**config.mk**
```make
export PLATFORM = asap7
export DESIGN_NAME = uart_rx
export DESIGN_NICKNAME = d
export VERILOG_FILES = /design/src/rtl/uart_pkg.sv /design/src/rtl/uart_rx_sync.sv /design/src/rtl/uart_rx.sv
export SDC_FILE = /design/constraint.sdc
export NUM_CORES = 1
export LEC_CHECK = 0
export BUFFER_PORTS_ARGS = -buffer_cell BUFx3_ASAP7_75t_R
export CAP_MARGIN = 20
export CELL_PAD_IN_SITES_DETAIL_PLACEMENT = 1
export CELL_PAD_IN_SITES_GLOBAL_PLACEMENT = 1
export CORE_UTILIZATION = 47
export CORNER = BC
export DETAILED_ROUTE_END_ITERATION = 7
export PLACE_DENSITY_LB_ADDON = 0.1
export SYNTH_ARGS = -nofsm -noshare
export SYNTH_HDL_FRONTEND = slang
export SYNTH_SLANG_ARGS = --single-unit
export TNS_END_PERCENT = 5
```
**constraint.sdc**
```tcl
# times in ps, capacitances in fF
create_clock -name clk_in -period 260 [get_ports clk_in]
set_input_delay 78 -clock clk_in [delete_from_list [all_inputs] [get_ports clk_in]]
set_output_delay 78 -clock clk_in [all_outputs]
set_load 2 [all_outputs]
```
**src/rtl/uart_pkg.sv**
```systemverilog
// Shared UART definitions: receiver state encoding and the default frame and
// oversampling settings used by the baud generator, uart_rx and uart_tx.
package uart_pkg;

    localparam int UART_OVERSAMPLING_RATE = 16;
    localparam int UART_DATA_BITS         = 8;

    typedef enum logic [2:0] {
        IDLE,
        START,
        DATA,
        PARITY,
        STOP
    } uart_state_t;

endpackage

```
**src/rtl/uart_rx_sync.sv**
```systemverilog
// Brings the asynchronous rx line into the clk_in domain and turns rising
// edges of the baud generator's oversampling clock into one-cycle ticks.
module uart_rx_sync #(
    parameter int SYNC_STAGES = 2
) (
    input  logic clk_in,
    input  logic rst_in,
    input  logic rx_in,
    input  logic baudclk_in,
    output logic rx_s,
    output logic tick
);

    logic [SYNC_STAGES-1:0] sync_q;
    logic                   baud_q;

    // Synchroniser resets to the idle-high line level so reset never looks like a start bit
    always_ff @(posedge clk_in) begin
        if (rst_in) begin
            sync_q <= '1;
            baud_q <= 1'b0;
            tick   <= 1'b0;
        end else begin
            sync_q <= {sync_q[SYNC_STAGES-2:0], rx_in};
            baud_q <= baudclk_in;
            tick   <= baudclk_in & ~baud_q;
        end
    end

    assign rx_s = sync_q[SYNC_STAGES-1];

endmodule

```
**src/rtl/uart_rx.sv**
```systemverilog
// UART receiver: deserialises frames on oversampling ticks into a one-entry
// valid/ready holding register. Define UART_RX_PARITY_EN for a parity bit.
module uart_rx
    import uart_pkg::*;
#(
    parameter int OVERSAMPLING_RATE = UART_OVERSAMPLING_RATE,
    parameter int DATA_BITS         = UART_DATA_BITS,
    parameter int SYNC_STAGES       = 2
) (
    input  logic                 clk_in,
    input  logic                 rst_in,
    input  logic                 baudclk_in,
    input  logic                 rx_in,
    output logic [DATA_BITS-1:0] data_out,
    output logic                 valid_out,
    input  logic                 ready_in,
    output logic                 frame_err_out,
    output logic                 overrun_out
`ifdef UART_RX_PARITY_EN
    ,
    input  logic                 parity_odd_in,
    output logic                 parity_err_out
`endif
);

    localparam int TW = $clog2(OVERSAMPLING_RATE);
    localparam int BW = $clog2(DATA_BITS);

    localparam logic [TW-1:0] TICK_MID  = TW'(OVERSAMPLING_RATE / 2 - 1);
    localparam logic [TW-1:0] TICK_LAST = TW'(OVERSAMPLING_RATE - 1);
    localparam logic [BW-1:0] BIT_LAST  = BW'(DATA_BITS - 1);

    logic rx_s;
    logic tick;

    uart_rx_sync #(
        .SYNC_STAGES (SYNC_STAGES)
    ) u_sync (
        .clk_in     (clk_in),
        .rst_in     (rst_in),
        .rx_in      (rx_in),
        .baudclk_in (baudclk_in),
        .rx_s       (rx_s),
        .tick       (tick)
    );

    uart_state_t          state_q, state_d;
    logic [TW-1:0]        tick_cnt_q, tick_cnt_d;
    logic [BW-1:0]        bit_cnt_q, bit_cnt_d;
    logic [DATA_BITS-1:0] shift_q, shift_d;
    logic                 idle_armed_q, idle_armed_d;
    logic [DATA_BITS-1:0] data_d;
    logic                 valid_d;
    logic                 frame_err_d;
    logic                 overrun_d;
    logic                 byte_done;
`ifdef UART_RX_PARITY_EN
    logic                 parity_bit_q, parity_bit_d;
    logic                 parity_err_d;
`endif

    always_ff @(posedge clk_in) begin
        if (rst_in) begin
            state_q       <= IDLE;
            tick_cnt_q    <= '0;
            bit_cnt_q     <= '0;
            shift_q       <= '0;
            idle_armed_q  <= 1'b0;
            data_out      <= '0;
            valid_out     <= 1'b0;
            frame_err_out <= 1'b0;
            overrun_out   <= 1'b0;
`ifdef UART_RX_PARITY_EN
            parity_bit_q   <= 1'b0;
            parity_err_out <= 1'b0;
`endif
        end else begin
            state_q       <= state_d;
            tick_cnt_q    <= tick_cnt_d;
            bit_cnt_q     <= bit_cnt_d;
            shift_q       <= shift_d;
            idle_armed_q  <= idle_armed_d;
            data_out      <= data_d;
            valid_out     <= valid_d;
            frame_err_out <= frame_err_d;
            overrun_out   <= overrun_d;
`ifdef UART_RX_PARITY_EN
            parity_bit_q   <= parity_bit_d;
            parity_err_out <= parity_err_d;
`endif
        end
    end

    always_comb begin
        state_d      = state_q;
        tick_cnt_d   = tick_cnt_q;
        bit_cnt_d    = bit_cnt_q;
        shift_d      = shift_q;
        idle_armed_d = idle_armed_q;
        data_d       = data_out;
        valid_d      = valid_out;
        frame_err_d  = 1'b0;
        overrun_d    = 1'b0;
        byte_done    = 1'b0;
`ifdef UART_RX_PARITY_EN
        parity_bit_d = parity_bit_q;
        parity_err_d = 1'b0;
`endif

        if (valid_out && ready_in) begin
            valid_d = 1'b0;
        end

        if (tick) begin
            case (state_q)
                // A start is only accepted after the line has been seen high,
                // so a held-low break cannot retrigger frames
                IDLE: begin
                    if (rx_s) begin
                        idle_armed_d = 1'b1;
                    end else if (idle_armed_q) begin
                        state_d    = START;
                        tick_cnt_d = '0;
                    end
                end
                START: begin
                    if (tick_cnt_q == TICK_MID) begin
                        if (!rx_s) begin
                            state_d    = DATA;
                            tick_cnt_d = '0;
                            bit_cnt_d  = '0;
                        end else begin
                            state_d = IDLE;
                        end
                    end else begin
                        tick_cnt_d = tick_cnt_q + TW'(1);
                    end
                end
                DATA: begin
                    if (tick_cnt_q == TICK_LAST) begin
                        tick_cnt_d = '0;
                        shift_d    = {rx_s, shift_q[DATA_BITS-1:1]};
                        if (bit_cnt_q == BIT_LAST) begin
`ifdef UART_RX_PARITY_EN
                            state_d = PARITY;
`else
                            state_d = STOP;
`endif
                        end else begin
                            bit_cnt_d = bit_cnt_q + BW'(1);
                        end
                    end else begin
                        tick_cnt_d = tick_cnt_q + TW'(1);
                    end
                end
`ifdef UART_RX_PARITY_EN
                PARITY: begin
                    if (tick_cnt_q == TICK_LAST) begin
                        tick_cnt_d   = '0;
                        parity_bit_d = rx_s;
                        state_d      = STOP;
                    end else begin
                        tick_cnt_d = tick_cnt_q + TW'(1);
                    end
                end
`endif
                // Stop bit is judged at mid-bit and the FSM returns to IDLE
                // immediately, leaving half a bit of margin for the next start
                STOP: begin
                    if (tick_cnt_q == TICK_LAST) begin
                        tick_cnt_d = '0;
                        state_d    = IDLE;
                        if (rx_s) begin
                            byte_done = 1'b1;
`ifdef UART_RX_PARITY_EN
                            parity_err_d = ((^shift_q) ^ parity_bit_q) != parity_odd_in;
`endif
                        end else begin
                            frame_err_d  = 1'b1;
                            idle_armed_d = 1'b0;
                        end
                    end else begin
                        tick_cnt_d = tick_cnt_q + TW'(1);
                    end
                end
                default: begin
                    state_d = IDLE;
                end
            endcase
        end

        // A read in the same cycle frees the holding register for the new byte
        if (byte_done) begin
            if (!valid_out || ready_in) begin
                data_d  = shift_q;
                valid_d = 1'b1;
            end else begin
                overrun_d = 1'b1;
            end
        end
    end

endmodule
```
==> results of run 1 <==
critical path: stages, from the launching register on:
cell      delay [ps]
DFFHQNx1          66
NAND3x1           47
AO21x1            19
AND4x1            39
AND2x2            22
AO32x1            18
per-stage QoR:
step	power [mW]	util, %	hold slack (ps)	std cells
CTS	0.345	53.3	29.8	254
global placement	0.219	51.7	31.2	246
floorplan	0.217	-	30.4	188
global route	0.352	53.3	30.1	254
finish	0.343	53.3	29.3	254
detailed placement	0.219	51.7	31.3	246
placed cells by master, fill, tap and decap left out, types with 4 or more instances in the layout:
master,synthesis,layout
NAND2x1,9,9
AO32x1,4,4
AOI21x1,4,4
NOR2x1,8,8
BUFx2,4,6
OA211x2,19,19
AND4x1,5,5
INVx1,33,33
OR4x1,6,6
BUFx3,0,18
DFFHQNx1,34,34
AO21x1,9,9
OAI21x1,5,5
OR3x1,11,11
logic make-up after synthesis:
| logic type | count (synthesis) | share of synthesized area, % |
|---|---|---|
| adder cells (fa/ha/maj) | 1 | 0.534 |
| AND/OR/NAND/NOR | 60 | 24.6 |
| flip-flops | 34 | 40.3 |
| buffers and inverters | 46 | 13.0 |
| XOR/XNOR | 1 | 0.652 |
| AO/OA/AOI/OAI | 46 | 20.9 |
layout make-up:
type                    instances  area (um2)
flip-flops and latches         34        9.91
inverters                      33        1.44
fillers                       356        23.6
multi-input cells             108        11.5
well taps                      52        1.52
repair buffers                 19        1.72
clock buffers                   8       0.787
sequential cells by signal, indices dropped and copies added (netlist names):
name,flops
idle_armed_q,1
overrun_out,1
frame_err_out,1
u_sync.sync_q,2
state_q,3
u_sync.baud_q,1
u_sync.tick,1
data_out,8
valid_out,1
tick_cnt_q,4
shift_q,8
bit_cnt_q,3
layer usage:
metal	routed length (um)	track usage, %	up-vias
M6	0	0	0
M3	207	13.3	50
M5	12	2.09	0
M1	-	-	672
M7	0	0	-
M4	20	2.28	17
M2	163	13.2	895
power groups by stage:
| stage | Sequential, mW | Combinational, mW | Clock, mW |
|---|---|---|---|
| after detailed placement | 0.207 | 0.0116 | 0 |
| after floorplan | 0.206 | 0.0118 | 0 |
| after CTS | 0.199 | 0.0117 | 0.134 |
| final | 0.199 | 0.0117 | 0.132 |
| after global placement | 0.207 | 0.0114 | 0 |
| after global routing | 0.199 | 0.0122 | 0.141 |
path summary, 6_finish.rpt:
check                                      start               end  slack, ps  depth (start not counted)
worst max-delay path                  state_q[1]     tick_cnt_q[1]         39                          5
worst min-delay path            u_sync.sync_q[0]  u_sync.sync_q[1]         29                          1
worst max register to register        state_q[1]     tick_cnt_q[1]         39                          5
worst min register to register  u_sync.sync_q[0]  u_sync.sync_q[1]         29                          1
==> impl_metrics.toml, run 1 <==
[run_status]
status = "completed"

[clocking]
clk_latency_ps = 37
clk_pin_slew_worst_paths_ps = 24
cts_setup_buffers = 0
clockBufferDepth = 2
cts_tree = "built"
ctsHoldBuffers = 0
clock_sinks = 34
cts_buffers = 5
htree_levels = 2
clock-root-buffer = "BUFx2"
post_cts_resized = 0

[global_routing]
grt_pass1_wl_um = 711
grtUsageTotal_pct = 6.37
grt.overflow.total = 0
grt_max_degree = 22
grt_pass1_vias = 1629

[timing]
finClkSkew_ps = 2.88
max_freq_mhz = 4530
drv_slew = 0
period_minus_slack_ps = 221
setup_tns_ps = 0
setup_slack_ps = 39.2
min_period_over_period_pct = 84.9
rsz0062_at_grt = "false"
worst_pin_slew_ps = 70.0
final_hold_viol_count = 0
finalSetupViolCount = 0
relSlewSlack_pct = 78.1

[pwr]
combPwrFrac_pct = 3.4
power_density_nw_per_um2 = 12800
p_clk_share_pct = 38.6
internal-power_mw = 0.268
vdd_drop_max_v = 0.00248
power.leakage_nw = 17.6
power.switching_mw = 0.0750
power_switching_share_pct = 21.9
seqPwrFrac_pct = 58.0

[logic_synthesis]
ys_top_cells_by_area = "DFFHQNx1, OA211x2, INVx1, OR3x1, AO21x1"
synth_top_cell_area_share_pct = 40.3
synth_area_um2 = 24.6
ys_seq_elements = 34
synth_ff_type = "DFFHQNx1"
yosys_warnings = 1
synth_cell_types = 32
async_reset_ff_share_pct = 0
syn_area_per_cell_um2 = 0.131
synth_common_cells = "DFFHQNx1, INVx1, OA211x2"
synth.most_common_cell = "DFFHQNx1"
yosys.area.top_type = "DFFHQNx1"
netlist_instances = 188
synth_nets = 193
yosysSeqAreaShare_pct = 40.3

[drt]
ant_nets = 0
drtIter0Drc = 32
via_per_inst = 6.43
first_pass_iters = 3
drc = 0
avgRoutedWirePerCell_um = 1.59
wl_um = 405
dr_total_vias = 1634

[worst_hold_path]
hold_path.class = "reg -> reg"

[critical_path]
crit_path_end_kind = "register"
crit_required_ps = 290
path_class = "reg -> reg"
cp_data_arrival_time_ps = 251
worst_setup_path_start_kind = "register"
critPathMaxFanout = 9

[die]
core_region_area_um2 = 50.4
row_count = 26
die_y_um = 9.23
ios = 16
die_width_um = 9.23
dieArea_um2 = 85.2
initial_core_util_pct = 48.8

[placement]
placed_area_um2 = 26.1
dp_hpwl_um = 304
numPortBuffers = 15
place_congestion = 0.533
place_ws_ps = 34.1

[layout]
num_antenna_cells = 0
final_area_um2 = 26.9
layout.nets = 206
drive_gt1_share_pct = 31.7
area_growth_pct = 9.25

[flow_run]
drv_cap = 0
Note: power is estimated with default switching activity, not from simulation.
==> inputs of run 2 (changes only) <==
- ABC_AREA: unset -> 1
- CORE_UTILIZATION: 47 -> 43
- clock period: 260 -> 200 ps (I/O delays scaled with it)
==> impl_metrics.toml, run 2 <==
[critical_path]
path_delay_family = "simple AND/OR/NAND/NOR gates"
path_class = "reg -> reg"
crit_required_ps = 227
critPathMaxFanout = 6
cpMaxStageDelayCell = "DFFHQNx2"
path_buf_inv = 0
r2r_cells = 7
crit_path_end_kind = "register"
crit_chain = "NAND2x2 > NOR2x2 > NAND2x2 > NAND3x2 > NOR2x2 > NAND2x1 > AOI21x1"
worst_r2r_endpoint = "tick_cnt_q[0]"
max_stage_delay_ps = 61
cp_data_arrival_time_ps = 216
reg2reg_slack_ps = 11
worst_setup_path_start_kind = "register"
r2r-start = "state_q[1]"

[layout]
num_antenna_cells = 0
area_growth_pct = 12.7
layout_commonest_cell = "DFFHQNx1"
final_cell_mix = "DFFHQNx1, INVx1, AOI21x1"
largestRegisters = "data_out (8), shift_q (8), tick_cnt_q (4)"
drive_gt1_share_pct = 28.9
layout.nets = 243

[logic_synthesis]
synth_top_cell_area_share_pct = 35.3
async_reset_ff_share_pct = 0
netlist_instances = 218
yosys.area.top_type = "DFFHQNx1"
yosysSeqAreaShare_pct = 35.3
yosys_warnings = 1
synth_ff_type = "DFFHQNx1"
synth_nets = 223
syn_area_per_cell_um2 = 0.129
synth_common_cells = "DFFHQNx1, INVx1, AOI21x1"
ys_top_cells_by_area = "DFFHQNx1, AOI21x1, NAND2x1, OAI21x1, INVx1"
synth.most_common_cell = "DFFHQNx1"
synth_cell_types = 28
synth_area_um2 = 28.1
ys_seq_elements = 34

[placement]
place_congestion = 0.552
dp_hpwl_um = 390
numPortBuffers = 15

[pwr]
p_clk_share_pct = 38.7
internal-power_mw = 0.348
seqPwrFrac_pct = 56.6
power.switching_mw = 0.108
combPwrFrac_pct = 4.7
power_density_nw_per_um2 = 14400
power_switching_share_pct = 23.7
power.leakage_nw = 19.8
vdd_drop_max_v = 0.00306

[clocking]
clock-root-buffer = "BUFx2"
cts_buffers = 5
clk_latency_ps = 39
cts_tree = "built"
htree_levels = 2
clock_sinks = 34
clockBufferDepth = 2
cts_setup_buffers = 0
clk_pin_slew_worst_paths_ps = 25

[die]
dieArea_um2 = 102
ios = 16
row_count = 29
die_width_um = 10.1
die_y_um = 10.1
core_region_area_um2 = 63.0
initial_core_util_pct = 44.6

[run_status]
status = "completed"

[worst_hold_path]
whs_endpoint = "u_sync.tick"
min_path_cells = 2
hold_path.class = "in -> reg"
holdCritStartpoint = "baudclk_in"

[global_routing]
grt_max_degree = 20
grtUsageTotal_pct = 6.51
grt_pass1_wl_um = 836
grt_pass1_vias = 1846
grt.overflow.total = 0

[flow_run]
drv_cap = 0

[drt]
wirelength_m2_um = 195
wl_m3_um = 258
wl_m4_um = 19
dr_total_vias = 1768
first_pass_iters = 3
ant_nets = 0
via_per_inst = 5.95
avgRoutedWirePerCell_um = 1.64
drtIter0Drc = 11
drc = 0
wl_um = 488

[timing]
min_period_over_period_pct = 94.7
relSlewSlack_pct = 80.5
period_minus_slack_ps = 189
whs_ps = 29.2
finClkSkew_ps = 3.47
worst_pin_slew_ps = 62.4
drv_slew = 0
finalSetupViolCount = 0
rsz0062_at_grt = "false"
max_freq_mhz = 5280
final_hold_viol_count = 0
setup_tns_ps = 0
-- run 2: kinds of logic (layout without fill, tap and decap cells) --
family	after synthesis	after routing	share of synthesized area (%)
AND/OR/NAND/NOR	78	78	30.7
AO/OA/AOI/OAI	58	58	23.5
buffers and inverters	45	66	8.87
flip-flops	34	34	35.3
XOR/XNOR	2	2	1.14
adder cells (fa/ha/maj)	1	1	0.467
-- run 2: power by group through the flow --
stage / Combinational (mW) / Sequential, mW / Clock (mW)
after CTS: 0.0215 / 0.258 / 0.178
final: 0.0213 / 0.258 / 0.177
after global routing: 0.0224 / 0.259 / 0.185
after detailed placement: 0.0214 / 0.269 / 0
after global placement: 0.0211 / 0.269 / 0
after floorplan: 0.0175 / 0.268 / 0
-- run 2: how the worst max path moves through the flow --
stage / start / end / slack [ps] / cells past startpoint
after floorplan: state_q[0] / data_out[0] / 18 / 6
after global placement: state_q[1] / tick_cnt_q[2] / 12 / 7
after detailed placement: state_q[1] / tick_cnt_q[0] / 9 / 7
after CTS: state_q[1] / tick_cnt_q[0] / 3 / 7
after global routing: state_q[1] / tick_cnt_q[0] / 4 / 7
final: state_q[1] / tick_cnt_q[0] / 11 / 7
-- run 2: metal layers --
layer | vias to the layer above | global-route usage (%) | part of all wire (%)
M5 | 0 | 2.16 | 3.1
M6 | 0 | 0 | 0
M3 | 39 | 13.7 | 53
M4 | 18 | 1.99 | 3.9
M7 | - | 0 | 0
M2 | 967 | 13.7 | 40
M1 | 744 | - | -
-- run 2: per-stage QoR --
| step | worst slack (ps) | area (um2) | utilization (%) | cells | total power [mW] |
|---|---|---|---|---|---|
| finish | 10.6 | 31.7 | 50.3 | 297 | 0.456 |
| global route | 4.08 | 31.7 | 50.3 | 297 | 0.466 |
| CTS | 3.08 | 31.6 | 50.2 | 297 | 0.458 |
| detailed placement | 8.67 | 30.9 | 49.0 | 289 | 0.290 |
| global placement | 12.0 | 30.9 | 49.0 | 289 | 0.290 |
| floorplan | 17.5 | 28.1 | - | 218 | 0.286 |
-- run 2: layout make-up --
type                    instances  area [um2]
fillers                       429        31.3
multi-input cells             139        15.7
flip-flops and latches         34        9.94
inverters                      38        1.79
repair buffers                 20        1.75
well taps                      58        1.69
clock buffers                   8       0.787
-- run 2: what timing repair did --
item	CTS	global route
setup endpoints to repair	0	5
resized for setup	0	2
hold buffers	0	0
==> inputs of run 3 (changes only) <==
- BUFFER_PORTS_ARGS: -buffer_cell BUFx3_ASAP7_75t_R -> -buffer_cell BUFx2_ASAP7_75t_R
- MAX_ROUTING_LAYER: unset -> M5
==> impl_metrics.toml, run 3 (synthesis results as in run 2) <==
[placement]
dp.cells = 292
dp_hpwl_um = 393
place_ws_ps = 11.7
placed_area_um2 = 30.9
numPortBuffers = 15
place_congestion = 0.601

[timing]
setup_slack_ps = 11.8
min_period_over_period_pct = 94.1
drv_slew = 0
worst_pin_slew_ps = 58.5
finalSetupViolCount = 0
relSlewSlack_pct = 81.7
max_freq_mhz = 5310
setup_tns_ps = 0
period_minus_slack_ps = 188
rsz0062_at_grt = "false"
finClkSkew_ps = 3.16
final_hold_viol_count = 0

[layout]
fin_util_pct = 50.3
largestRegisters = "data_out (8), shift_q (8), tick_cnt_q (4)"
fillers = 438
area_growth_pct = 12.8
num_antenna_cells = 0
multi_input_area_um2 = 15.7
drive_gt1_share_pct = 29.3
layout.nets = 246
seqCellArea_um2 = 9.93
final_area_um2 = 31.7
final_cell_mix = "DFFHQNx1, INVx1, AOI21x1"
layout_commonest_cell = "DFFHQNx1"
final_cells = 300

[critical_path]
crit_path_end_kind = "register"
crit_chain = "NAND2x2 > NOR2x2 > NAND2x2 > NAND3x2 > NOR2x2 > NAND2x1 > AOI21x1"
path_buf_inv = 0
path_delay_family = "simple AND/OR/NAND/NOR gates"
reg2reg_slack_ps = 12
cpMaxStageDelayCell = "DFFHQNx1"
cp_data_arrival_time_ps = 216
path_class = "reg -> reg"
critPathMaxFanout = 5
worst_setup_path_start_kind = "register"
crit_required_ps = 228
max_stage_delay_ps = 62

[die]
ios = 16
die_width_um = 10.1
core_region_area_um2 = 63.0
initial_core_util_pct = 44.6
die_y_um = 10.1
dieArea_um2 = 102
row_count = 29

[global_routing]
grt_pass1_wl_um = 828
grt_pass1_vias = 1869
grtUsageTotal_pct = 8.30
grt.overflow.total = 0
grt_max_degree = 15

[pwr]
power_density_nw_per_um2 = 14300
vdd_drop_max_v = 0.00489
power.leakage_nw = 19.6

[clocking]
clk_pin_slew_worst_paths_ps = 24
post_cts_resized = 0
clock-root-buffer = "BUFx2"
clock_sinks = 34
clk_latency_ps = 38
cts_tree = "built"
clockBufferDepth = 2
cts_buffers = 5
ctsHoldBuffers = 0
cts_setup_buffers = 0
htree_levels = 2

[run_status]
status = "completed"

[drt]
drc = 0
wl_um = 481
ant_nets = 0
dr_total_vias = 1762
drtIter0Drc = 18
avgRoutedWirePerCell_um = 1.60
via_per_inst = 5.87
first_pass_iters = 3

[flow_run]
drv_cap = 0

[worst_hold_path]
hold_path.class = "reg -> reg"
[run 3: per-stage QoR]
stage,total power [mW],hold slack [ps]
6_report,0.453,28.9
5_1_grt,0.464,30.6
4_1_cts,0.456,30.1
3_5_place_dp,0.290,31.7
3_3_place_gp,0.290,30.8
2_1_floorplan,0.286,30.4
[run 3: final cells by class]
class | instances | area share (%)
repair buffers | 23 | 5.66
well taps | 58 | 5.34
flip-flops and latches | 34 | 31.3
inverters | 38 | 5.66
clock buffers | 8 | 2.48
multi-input cells | 139 | 49.5
[run 3: layer usage]
metal	global-route usage [%]	routed length, um	vias up
M3	13.6	251	46
M5	2.03	15	0
M7	-	0	-
M4	1.62	19	15
M2	13.6	193	951
M1	-	-	750
M6	-	0	0
[run 3: power by group]
| part | internal [mW] | leakage (nW) | total (mW) | switching, mW |
|---|---|---|---|---|
| combinational | 0.00639 | 13.4 | 0.0213 | 0.0149 |
| sequential | 0.256 | 5.59 | 0.258 | 0.00229 |
| clock | 0.0857 | 0.576 | 0.173 | 0.0875 |
[run 3: path summary, 6_finish.rpt]
kind                          from                to  depth (start not counted)
setup / recovery        state_q[0]     tick_cnt_q[1]                          7
hold / removal    u_sync.sync_q[0]  u_sync.sync_q[1]                          1
setup reg to reg        state_q[0]     tick_cnt_q[1]                          7
hold reg to reg   u_sync.sync_q[0]  u_sync.sync_q[1]                          1
